===== config.mk =====
export PLATFORM = ihp-sg13g2
export DESIGN_NAME = inmp441_mic_i2s_transmitter_flat
export DESIGN_NICKNAME = d
export VERILOG_FILES = /design/src/rtl/inmp441_mic_i2s_transmitter_pkg.sv /design/src/rtl/inmp441_mic_i2s_transmitter_if.sv /design/src/rtl/inmp441_mic_i2s_transmitter_sync_edge_detect.sv /design/src/rtl/inmp441_mic_i2s_transmitter.sv /design/src/flat_wrapper.sv
export SDC_FILE = /design/constraint.sdc
export NUM_CORES = 1
export LEC_CHECK = 0
export BUFFER_PORTS_ARGS = -buffer_cell sg13g2_buf_2
export CAP_MARGIN = 25
export CORE_MARGIN = 20
export CORE_UTILIZATION = 40
export CTS_CLUSTER_DIAMETER = 60
export DETAILED_ROUTE_END_ITERATION = 10
export SYNTH_ARGS = -nofsm -noshare
export SYNTH_HDL_FRONTEND = slang
export SYNTH_HIERARCHICAL = 1
export SYNTH_SLANG_ARGS = --single-unit

===== constraint.sdc =====
create_clock -name clk -period 2 [get_ports clk]
set_input_delay 0.4 -clock clk [delete_from_list [all_inputs] [get_ports clk]]
set_output_delay 0.4 -clock clk [all_outputs]
set_load 0.01 [all_outputs]

===== src/rtl/inmp441_mic_i2s_transmitter_pkg.sv =====
// Shared constants and types for the INMP441-style I2S slave transmitter.
// ClkMhz must be at least 8x the sck frequency for the oversampled edge detection.
package inmp441_mic_i2s_transmitter_pkg;

    localparam int unsigned ClkMhz    = 50;
    localparam int unsigned SampleW   = 24;
    localparam int unsigned SlotBits  = 32;
    localparam int unsigned FrameBits = 2 * SlotBits;
    localparam int unsigned CntW      = $clog2(SlotBits);

    typedef logic [CntW-1:0] bit_cnt_t;

    typedef enum logic [1:0] {
        StIdle,
        StOwn,
        StOther
    } slot_state_e;

endpackage


===== src/rtl/inmp441_mic_i2s_transmitter_if.sv =====
// Sample stream into the transmitter: valid/ready transfer of one sample per own slot.
interface inmp441_mic_i2s_transmitter_if;
    import inmp441_mic_i2s_transmitter_pkg::*;

    logic [SampleW-1:0] data;
    logic               valid;
    logic               ready;

    modport master (output data, output valid, input ready);
    modport slave  (input data, input valid, output ready);

endinterface


===== src/rtl/inmp441_mic_i2s_transmitter_sync_edge_detect.sv =====
// Two-flop synchronizer for an asynchronous input plus 1-clk rise/fall pulses.
module inmp441_mic_i2s_transmitter_sync_edge_detect (
    input  logic clk,
    input  logic rst,
    input  logic i_async,
    output logic o_sync,
    output logic o_rise,
    output logic o_fall
);

    logic r_meta;
    logic r_sync;
    logic r_prev;

    always_ff @(posedge clk or posedge rst) begin
        if (rst) begin
            r_meta <= 1'b0;
            r_sync <= 1'b0;
            r_prev <= 1'b0;
        end else begin
            r_meta <= i_async;
            r_sync <= r_meta;
            r_prev <= r_sync;
        end
    end

    assign o_sync = r_sync;
    assign o_rise = r_sync & ~r_prev;
    assign o_fall = ~r_sync & r_prev;

endmodule


===== src/rtl/inmp441_mic_i2s_transmitter.sv =====
// I2S slave transmitter emulating an INMP441: shifts held samples out on sd, timed by the
// externally supplied sck/ws, which are oversampled in the clk domain.
module inmp441_mic_i2s_transmitter
    import inmp441_mic_i2s_transmitter_pkg::*;
(
    input  logic                                clk,
    input  logic                                rst,
    input  logic                                i_lr,
    input  logic                                i_ws,
    input  logic                                i_sck,
    output logic                                o_sd,
    output logic                                o_sd_oe,
    output logic                                o_underflow,
    output logic                                o_slot_start,
    inmp441_mic_i2s_transmitter_if.slave        sample_if
);

    localparam bit_cnt_t CntMax   = bit_cnt_t'(SlotBits - 1);
    localparam bit_cnt_t CntOeEnd = bit_cnt_t'(SampleW);

    logic w_sck_sync, w_sck_rise, w_sck_fall;
    logic w_ws_sync, w_ws_rise, w_ws_fall;
    logic w_lr_sync, w_lr_rise, w_lr_fall;
    logic w_unused;

    inmp441_mic_i2s_transmitter_sync_edge_detect u_sync_sck (
        .clk    (clk),
        .rst    (rst),
        .i_async(i_sck),
        .o_sync (w_sck_sync),
        .o_rise (w_sck_rise),
        .o_fall (w_sck_fall)
    );

    inmp441_mic_i2s_transmitter_sync_edge_detect u_sync_ws (
        .clk    (clk),
        .rst    (rst),
        .i_async(i_ws),
        .o_sync (w_ws_sync),
        .o_rise (w_ws_rise),
        .o_fall (w_ws_fall)
    );

    inmp441_mic_i2s_transmitter_sync_edge_detect u_sync_lr (
        .clk    (clk),
        .rst    (rst),
        .i_async(i_lr),
        .o_sync (w_lr_sync),
        .o_rise (w_lr_rise),
        .o_fall (w_lr_fall)
    );

    assign w_unused = ^{w_sck_sync, w_ws_rise, w_ws_fall, w_lr_rise, w_lr_fall};

    slot_state_e        r_state, w_state_d;
    bit_cnt_t           r_bit_cnt, w_bit_cnt_d;
    logic [SampleW-1:0] r_shift, w_shift_d;
    logic [SampleW-1:0] r_hold, w_hold_d;
    logic               r_hold_full, w_hold_full_d;
    logic               r_ws_cap, w_ws_cap_d;
    logic               r_ws_prev, w_ws_prev_d;
    logic               r_sd_oe, w_sd_oe_d;
    logic               r_underflow, w_underflow_d;
    logic               r_slot_start, w_slot_start_d;
    logic               w_accept;

    assign w_accept = sample_if.valid & ~r_hold_full;

    always_comb begin
        w_state_d      = r_state;
        w_bit_cnt_d    = r_bit_cnt;
        w_shift_d      = r_shift;
        w_hold_d       = r_hold;
        w_hold_full_d  = r_hold_full;
        w_ws_cap_d     = r_ws_cap;
        w_ws_prev_d    = r_ws_prev;
        w_sd_oe_d      = r_sd_oe;
        w_underflow_d  = 1'b0;
        w_slot_start_d = 1'b0;

        if (w_accept) begin
            w_hold_d      = sample_if.data;
            w_hold_full_d = 1'b1;
        end

        if (w_sck_rise) begin
            w_ws_cap_d = w_ws_sync;
        end

        if (w_sck_fall) begin
            w_ws_prev_d = r_ws_cap;
            // WS captured on the previous rise differs: MSB goes out one sck after the WS edge
            if (r_ws_cap != r_ws_prev) begin
                w_bit_cnt_d = '0;
                if (r_ws_cap == w_lr_sync) begin
                    w_state_d      = StOwn;
                    w_sd_oe_d      = 1'b1;
                    w_slot_start_d = 1'b1;
                    if (r_hold_full) begin
                        w_shift_d     = r_hold;
                        w_hold_full_d = 1'b0;
                    end else begin
                        w_shift_d     = '0;
                        w_underflow_d = 1'b1;
                    end
                end else begin
                    w_state_d = StOther;
                    w_shift_d = '0;
                    w_sd_oe_d = 1'b0;
                end
            end else begin
                if (r_bit_cnt != CntMax) begin
                    w_bit_cnt_d = r_bit_cnt + bit_cnt_t'(1);
                end
                if (r_state == StOwn) begin
                    w_shift_d = {r_shift[SampleW-2:0], 1'b0};
                    w_sd_oe_d = (w_bit_cnt_d < CntOeEnd);
                end
            end
        end
    end

    always_ff @(posedge clk or posedge rst) begin
        if (rst) begin
            r_state      <= StIdle;
            r_bit_cnt    <= CntMax;
            r_shift      <= '0;
            r_hold       <= '0;
            r_hold_full  <= 1'b0;
            r_ws_cap     <= 1'b0;
            r_ws_prev    <= 1'b0;
            r_sd_oe      <= 1'b0;
            r_underflow  <= 1'b0;
            r_slot_start <= 1'b0;
        end else begin
            r_state      <= w_state_d;
            r_bit_cnt    <= w_bit_cnt_d;
            r_shift      <= w_shift_d;
            r_hold       <= w_hold_d;
            r_hold_full  <= w_hold_full_d;
            r_ws_cap     <= w_ws_cap_d;
            r_ws_prev    <= w_ws_prev_d;
            r_sd_oe      <= w_sd_oe_d;
            r_underflow  <= w_underflow_d;
            r_slot_start <= w_slot_start_d;
        end
    end

    assign o_sd            = r_sd_oe & r_shift[SampleW-1];
    assign o_sd_oe         = r_sd_oe;
    assign o_underflow     = r_underflow;
    assign o_slot_start    = r_slot_start;
    assign sample_if.ready = ~r_hold_full;

endmodule

===== src/flat_wrapper.sv =====
// flat-port wrapper written by rule: the top's interface ports become plain ports
module inmp441_mic_i2s_transmitter_flat import inmp441_mic_i2s_transmitter_pkg::*;
  (clk, rst, i_lr, i_ws, i_sck, o_sd, o_sd_oe, o_underflow, o_slot_start, sample_if_data, sample_if_valid, sample_if_ready);
  inmp441_mic_i2s_transmitter_if sample_if_i ();
  input  logic clk;
  input  logic rst;
  input  logic i_lr;
  input  logic i_ws;
  input  logic i_sck;
  output logic o_sd;
  output logic o_sd_oe;
  output logic o_underflow;
  output logic o_slot_start;
  input wire logic [$bits(sample_if_i.data)-1:0] sample_if_data;
  input wire logic [$bits(sample_if_i.valid)-1:0] sample_if_valid;
  output wire logic [$bits(sample_if_i.ready)-1:0] sample_if_ready;
  assign sample_if_i.data = sample_if_data;
  assign sample_if_i.valid = sample_if_valid;
  assign sample_if_ready = sample_if_i.ready;
  inmp441_mic_i2s_transmitter u_core (.clk(clk), .rst(rst), .i_lr(i_lr), .i_ws(i_ws), .i_sck(i_sck), .o_sd(o_sd), .o_sd_oe(o_sd_oe), .o_underflow(o_underflow), .o_slot_start(o_slot_start), .sample_if(sample_if_i));
endmodule

==> results of run 1 <==
flip-flops by register name, summed over array words and instances, names as in the netlist, 2 cells and up:
register	cells
u_core/r_state	2
u_core/r_hold	24
u_core/r_bit_cnt	5
u_core/r_shift	24
cell type report:
type | count | share of cell area (%)
clock buffers | 17 | 6.41
clock inverters | 12 | 1.07
inverters | 18 | 1.60
multi-input cells | 146 | 28.3
flip-flops and latches | 68 | 54.5
repair buffers | 60 | 8.16
through the flow:
stage | util (%) | area [um2] | hold slack (ns) | total power, W
after global placement | 45.0 | 5660 | 0.184 | 0.00341
after detailed placement | 45.0 | 5660 | 0.186 | 0.00342
after global routing | 48.6 | 6110 | 0.122 | 0.00459
after CTS | 48.6 | 6110 | 0.139 | 0.00443
final | 48.6 | 6110 | 0.153 | 0.00438
after floorplan | - | 5300 | 0.184 | 0.00323
worst max-delay path, cell delays in order (launching register included):
cell and delay [ns]:
dfrbpq_1 0.26, xor2_1 0.19, o21ai_1 0.17, buf_1 0.21, buf_1 0.17, a22oi_1 0.10, o21ai_1 0.05
power by group through the flow:
| stage | Clock (W) | Sequential (W) | Combinational [W] |
|---|---|---|---|
| floorplan | 0 | 0.00265 | 0.000577 |
| global placement | 0 | 0.00270 | 0.000709 |
| detailed placement | 0 | 0.00271 | 0.000718 |
| CTS | 0.00101 | 0.00269 | 0.000724 |
| global route | 0.00107 | 0.00272 | 0.000800 |
| finish | 0.000992 | 0.00268 | 0.000710 |
worst max path at each step:
| stage | from | end | slack, ns | depth (start not counted) |
|---|---|---|---|---|
| finish | u_core/r_ws_cap | u_core/r_shift[2] | 0.71 | 6 |
| detailed placement | sample_if_valid | u_core/r_hold[8] | 0.67 | 5 |
| floorplan | rst | u_core/o_sd_oe | 0.32 | 1 |
| global placement | sample_if_valid | u_core/r_hold[12] | 0.71 | 4 |
| global route | u_core/r_ws_cap | u_core/r_shift[2] | 0.58 | 6 |
| CTS | u_core/r_ws_cap | u_core/r_shift[2] | 0.71 | 6 |
layer usage:
metal | vias to the layer above | share of wire (%)
Metal2 | 791 | 53
Metal5 | - | 0
Metal3 | 9 | 47
Metal1 | 1030 | -
Metal4 | 0 | 0.49
==> out/metrics.yaml, run 1 <==
outcome:
  outcome: "complete, but fails checks"
  failed_checks: "max-fanout violations"
grt:
  grt.metal2_usage_pct: 11.6
  use_metal3_pct: 7.86
  antenna_found_initial: 0
  grt_overflow: 0
  metal4_usage_pct: 0
  grt-busiest-layer: "Metal2"
  grt_pass1_wl_um: 12300
  grt_pass1_vias: 1983
  track_usage_pct: 4.76
  grt_max_degree: 17
cells_and_area:
  final_common_cell: "dfrbpq_1"
  regArea_um2: 3330
  layout.cells.non_filler: 321
  nNetsFinal: 341
  fillers: 713
  multiInputGateArea_um2: 1730
  drive_above_1_share_pct: 17.1
  final_cell_mix: "dfrbpq_1, buf_2, mux2_1"
  diodes: 0
  area_growth_pct: 15.4
floorplanning:
  ios: 35
  initial_core_util_pct: 42.1
  die_y_um: 155
  num_tap_cells: 0
  rows: 29
  fp.coreArea_um2: 12600
  die_x_um: 155
  die-area_um2: 24000
synth:
  netlist_instances: 244
  yosysWarnings: 7
  synth.avg_cell_area_um2: 21.7
  synth_nets: 274
  mappedNetlistArea_um2: 5300
critical_path:
  worstRegToRegCells: 6
  critPathLaunchType: "flop"
  worst-r2r-setup-slack_ns: 0.71
  critPathKind: "reg2reg"
  worstPathRequired_ns: 2.19
  r2r_start: "u_core/r_ws_cap"
  worstPathMaxFanout: 7
  arrival_ns: 1.48
  crit_path_end_kind: "flop"
  reg2reg_to: "u_core/r_shift[2]"
placed_design:
  port_buffers: 34
  place.gp.congestion: 0.485
  dp_slack_ns: 0.674
  hpwl_um: 5740
  dp_cells: 292
cts:
  clk_pin_slew_worst_paths_ns: 0.03
  cts_buffers: 17
  numClockSinks: 68
  cts_tree: "done"
  cts_resized: 0
  hold_buffers: 0
  cts_setup_buffers: 0
  clockBufferDepth: 2
  htreeDepth: 4
  clkLatencyLatePin_ns: 0.33
  root_buffer: "buf_4"
route:
  antenna_left: 0
  drtIter0Drc: 65
  metal4_wirelength_um: 37
  routed_wirelength_um: 7560
  via_count: 1830
  drc: 0
  wl_metal3_um: 3530
  wl_per_cell_um: 23.6
  via_per_inst: 5.70
  wl_metal2_um: 3990
  dr.pass1.iters: 4
pwr:
  clkPwrFrac_pct: 22.6
  p_sw_share_pct: 18.9
  ir_drop_mv: 4.57
  p_sw_w: 0.000828
  powerDensity_nw_per_um2: 717
  p_comb_share_pct: 16.2
  internal-power_w: 0.00356
  seq_power_share_pct: 61.2
  p_leak_nw: 441
timing:
  relSlewSlack_pct: 88.9
  clock_skew_ns: 0.00234
  rsz0062_at_grt: "false"
  worstMarginPinSlew_ns: 0.279
  finalHoldViolCount: 0
  finalWorstSetupSlack_ns: 0.712
  period_share_pct: 64.4
  drv_fanout: 1
  maxSlewViolCount: 0
  finalSetupViolCount: 0
  fmaxAchievable_mhz: 776
  setup_tns_ns: 0
  layout_min_cycle_time_ns: 1.29
min_path:
  holdCritPathClass: "in2reg"
  holdCritStartpoint: "i_ws"
  hold_path_depth: 1
  min_to: "u_core/u_sync_ws/r_meta"
flow_run:
  cap_violations: 0
Power figures use the tool's default switching activity.
==> inputs of run 2 (changes only) <==
clock period = 1.3 ns   (was 2 ns; I/O delays follow)
==> run 2 against run 1 <==
The run still ends with max-fanout violations unresolved. Critical path depth unchanged. Hold slack worse by 0.072 ns. Maximum frequency up 10%. Sequential cell count unchanged. Total power up 56%. Clock skew about the same. Global-route usage up 0.14 points. Register-to-register slack worse by 0.58 ns. Final cell count up 2.2%. Sequential power up 55%. Largest cell class unchanged. Largest power group unchanged.
==> out/metrics.yaml, run 2 (same netlist as run 1, synthesis figures left out) <==
cells_and_area:
  diodes: 0
  drive_above_1_share_pct: 20.7
  nNetsFinal: 348
  top_regs: "u_core/r_hold: 24 flops, u_core/r_shift: 24 flops, u_core/r_bit_cnt: 5 flops"
  final_common_cell: "dfrbpq_1"
  final_cell_mix: "dfrbpq_1, buf_2, mux2_1"
  area_growth_pct: 17.9
  layout.cells.non_filler: 328
grt:
  grt_max_degree: 17
  grt_overflow: 0
  grt_pass1_wl_um: 12800
  track_usage_pct: 4.90
  antenna_found_initial: 0
  grt_pass1_vias: 2091
critical_path:
  critPathKind: "reg2reg"
  arrival_ns: 1.37
  crit_path_end: "u_core/r_shift[1]"
  worstPathMaxFanout: 7
  worstPathRequired_ns: 1.49
  critPathLaunchType: "flop"
  reg2reg_to: "u_core/r_shift[1]"
  worstRegToRegCells: 6
  crit_path_end_kind: "flop"
  worst-r2r-setup-slack_ns: 0.13
  r2r_start: "u_core/r_ws_cap"
  worstSetupStartpoint: "u_core/r_ws_cap"
timing:
  fmaxAchievable_mhz: 854
  layout_min_cycle_time_ns: 1.17
  setup_tns_ns: 0
  period_share_pct: 90.1
  worstMarginPinSlew_ns: 0.315
  finalHoldViolCount: 0
  relSlewSlack_pct: 87.4
  finalSetupViolCount: 0
  maxSlewViolCount: 0
  drv_fanout: 1
  clock_skew_ns: 0.00278
  rsz0062_at_grt: "false"
route:
  drc: 0
  drtIter0Drc: 72
  routed_wirelength_um: 7850
  dr.pass1.iters: 4
  wl_per_cell_um: 23.9
  via_count: 1881
  via_per_inst: 5.73
  antenna_left: 0
pwr:
  p_sw_w: 0.00132
  seq_power_share_pct: 60.6
  p_leak_nw: 435
  ir_drop_mv: 8.64
  powerDensity_nw_per_um2: 1100
  internal-power_w: 0.00553
  p_sw_share_pct: 19.2
  clkPwrFrac_pct: 22.6
  p_comb_share_pct: 16.8
floorplanning:
  die-area_um2: 24000
  rows: 29
  fp.coreArea_um2: 12600
  num_tap_cells: 0
  die_y_um: 155
  die_x_um: 155
  ios: 35
  initial_core_util_pct: 42.1
placed_design:
  place.gp.congestion: 0.492
  hpwl_um: 5800
  port_buffers: 34
  dp_cells: 296
cts:
  numClockSinks: 68
  htreeDepth: 4
  clkLatencyLatePin_ns: 0.33
  cts_buffers: 17
  clockBufferDepth: 2
  clk_pin_slew_worst_paths_ns: 0.03
  cts_tree: "done"
  root_buffer: "buf_4"
flow_run:
  cap_violations: 0
outcome:
  failed_checks: "max-fanout violations"
  outcome: "complete, but fails checks"
min_path:
  holdCritPathClass: "in2reg"
run 2: cell types whose count changed in the layout (fill, tap and decap cells not counted):
| cell | change |
|---|---|
| buf_1 | -7 |
| buf_2 | +9 |
| buf_8 | +2 |
| dlygate4sd3_1 | +3 |
| inv_1 | -1 |
| inv_2 | +1 |
| nor2b_1 | -1 |
| nor2b_2 | +1 |
run 2: metal layers:
| metal | GRT usage (%) | share of wire [%] | wire length [um] | vias to the layer above |
|---|---|---|---|---|
| Metal1 | - | - | - | 1044 |
| Metal2 | 12.0 | 54 | 4210 | 833 |
| Metal3 | 8.08 | 46 | 3620 | 4 |
| Metal4 | 0 | 0.13 | 10 | 0 |
| Metal5 | 0 | 0 | 0 | - |
run 2: how the worst min path moves through the flow:
stage	from	end	depth (start not counted)
floorplan	u_core/u_sync_lr/r_meta	u_core/u_sync_lr/o_sync	0
global route	sample_if_data[5]	u_core/r_hold[5]	3
global placement	u_core/u_sync_ws/r_meta	u_core/u_sync_ws/o_sync	0
detailed placement	u_core/u_sync_sck/r_meta	u_core/u_sync_sck/o_sync	0
CTS	i_lr	u_core/u_sync_lr/r_meta	1
finish	sample_if_data[0]	u_core/r_hold[0]	3
run 2: critical path, cell delays in order, from the launching register on:
cell and delay (ns):
dfrbpq_1 0.23, xor2_1 0.14, o21ai_1 0.17, buf_2 0.16, buf_1 0.17, a22oi_1 0.11
o21ai_1 0.05
run 2: metrics by stage:
step	hold slack [ns]	utilization (%)	power, W	setup WS (ns)	area, um2
global placement	0.184	45.6	0.00531	0.167	5730
finish	0.0813	49.7	0.00685	0.129	6250
floorplan	0.184	-	0.00497	0.244	5300
detailed placement	0.184	45.6	0.00534	0.112	5730
CTS	0.00224	49.2	0.00689	0.108	6190
global route	0.0448	49.7	0.00717	0.0107	6250
run 2: area by class of cell:
cell class | instances | area, um2
Multi-Input combinational cell | 146 | 1730
Clock buffer | 17 | 392
Clock inverter | 12 | 65.3
Fill cell | 709 | 6330
Inverter | 18 | 99.8
Timing Repair Buffer | 67 | 626
Sequential cell | 68 | 3330
run 2: repair_timing:
item                                    in CTS  in global routing
setup buffers                                0                  0
gates resized for setup                      0                  2
hold endpoints to repair                     0                  3
hold buffers                                 0                  3
endpoints found under the setup margin       0                  4
run 2: power by group through the flow:
stage	sequential (W)	clock [W]	combinational [W]
floorplan	0.00408	0	0.000888
global placement	0.00417	0	0.00113
detailed placement	0.00419	0	0.00115
CTS	0.00416	0.00157	0.00116
global route	0.00422	0.00166	0.00129
finish	0.00415	0.00155	0.00115
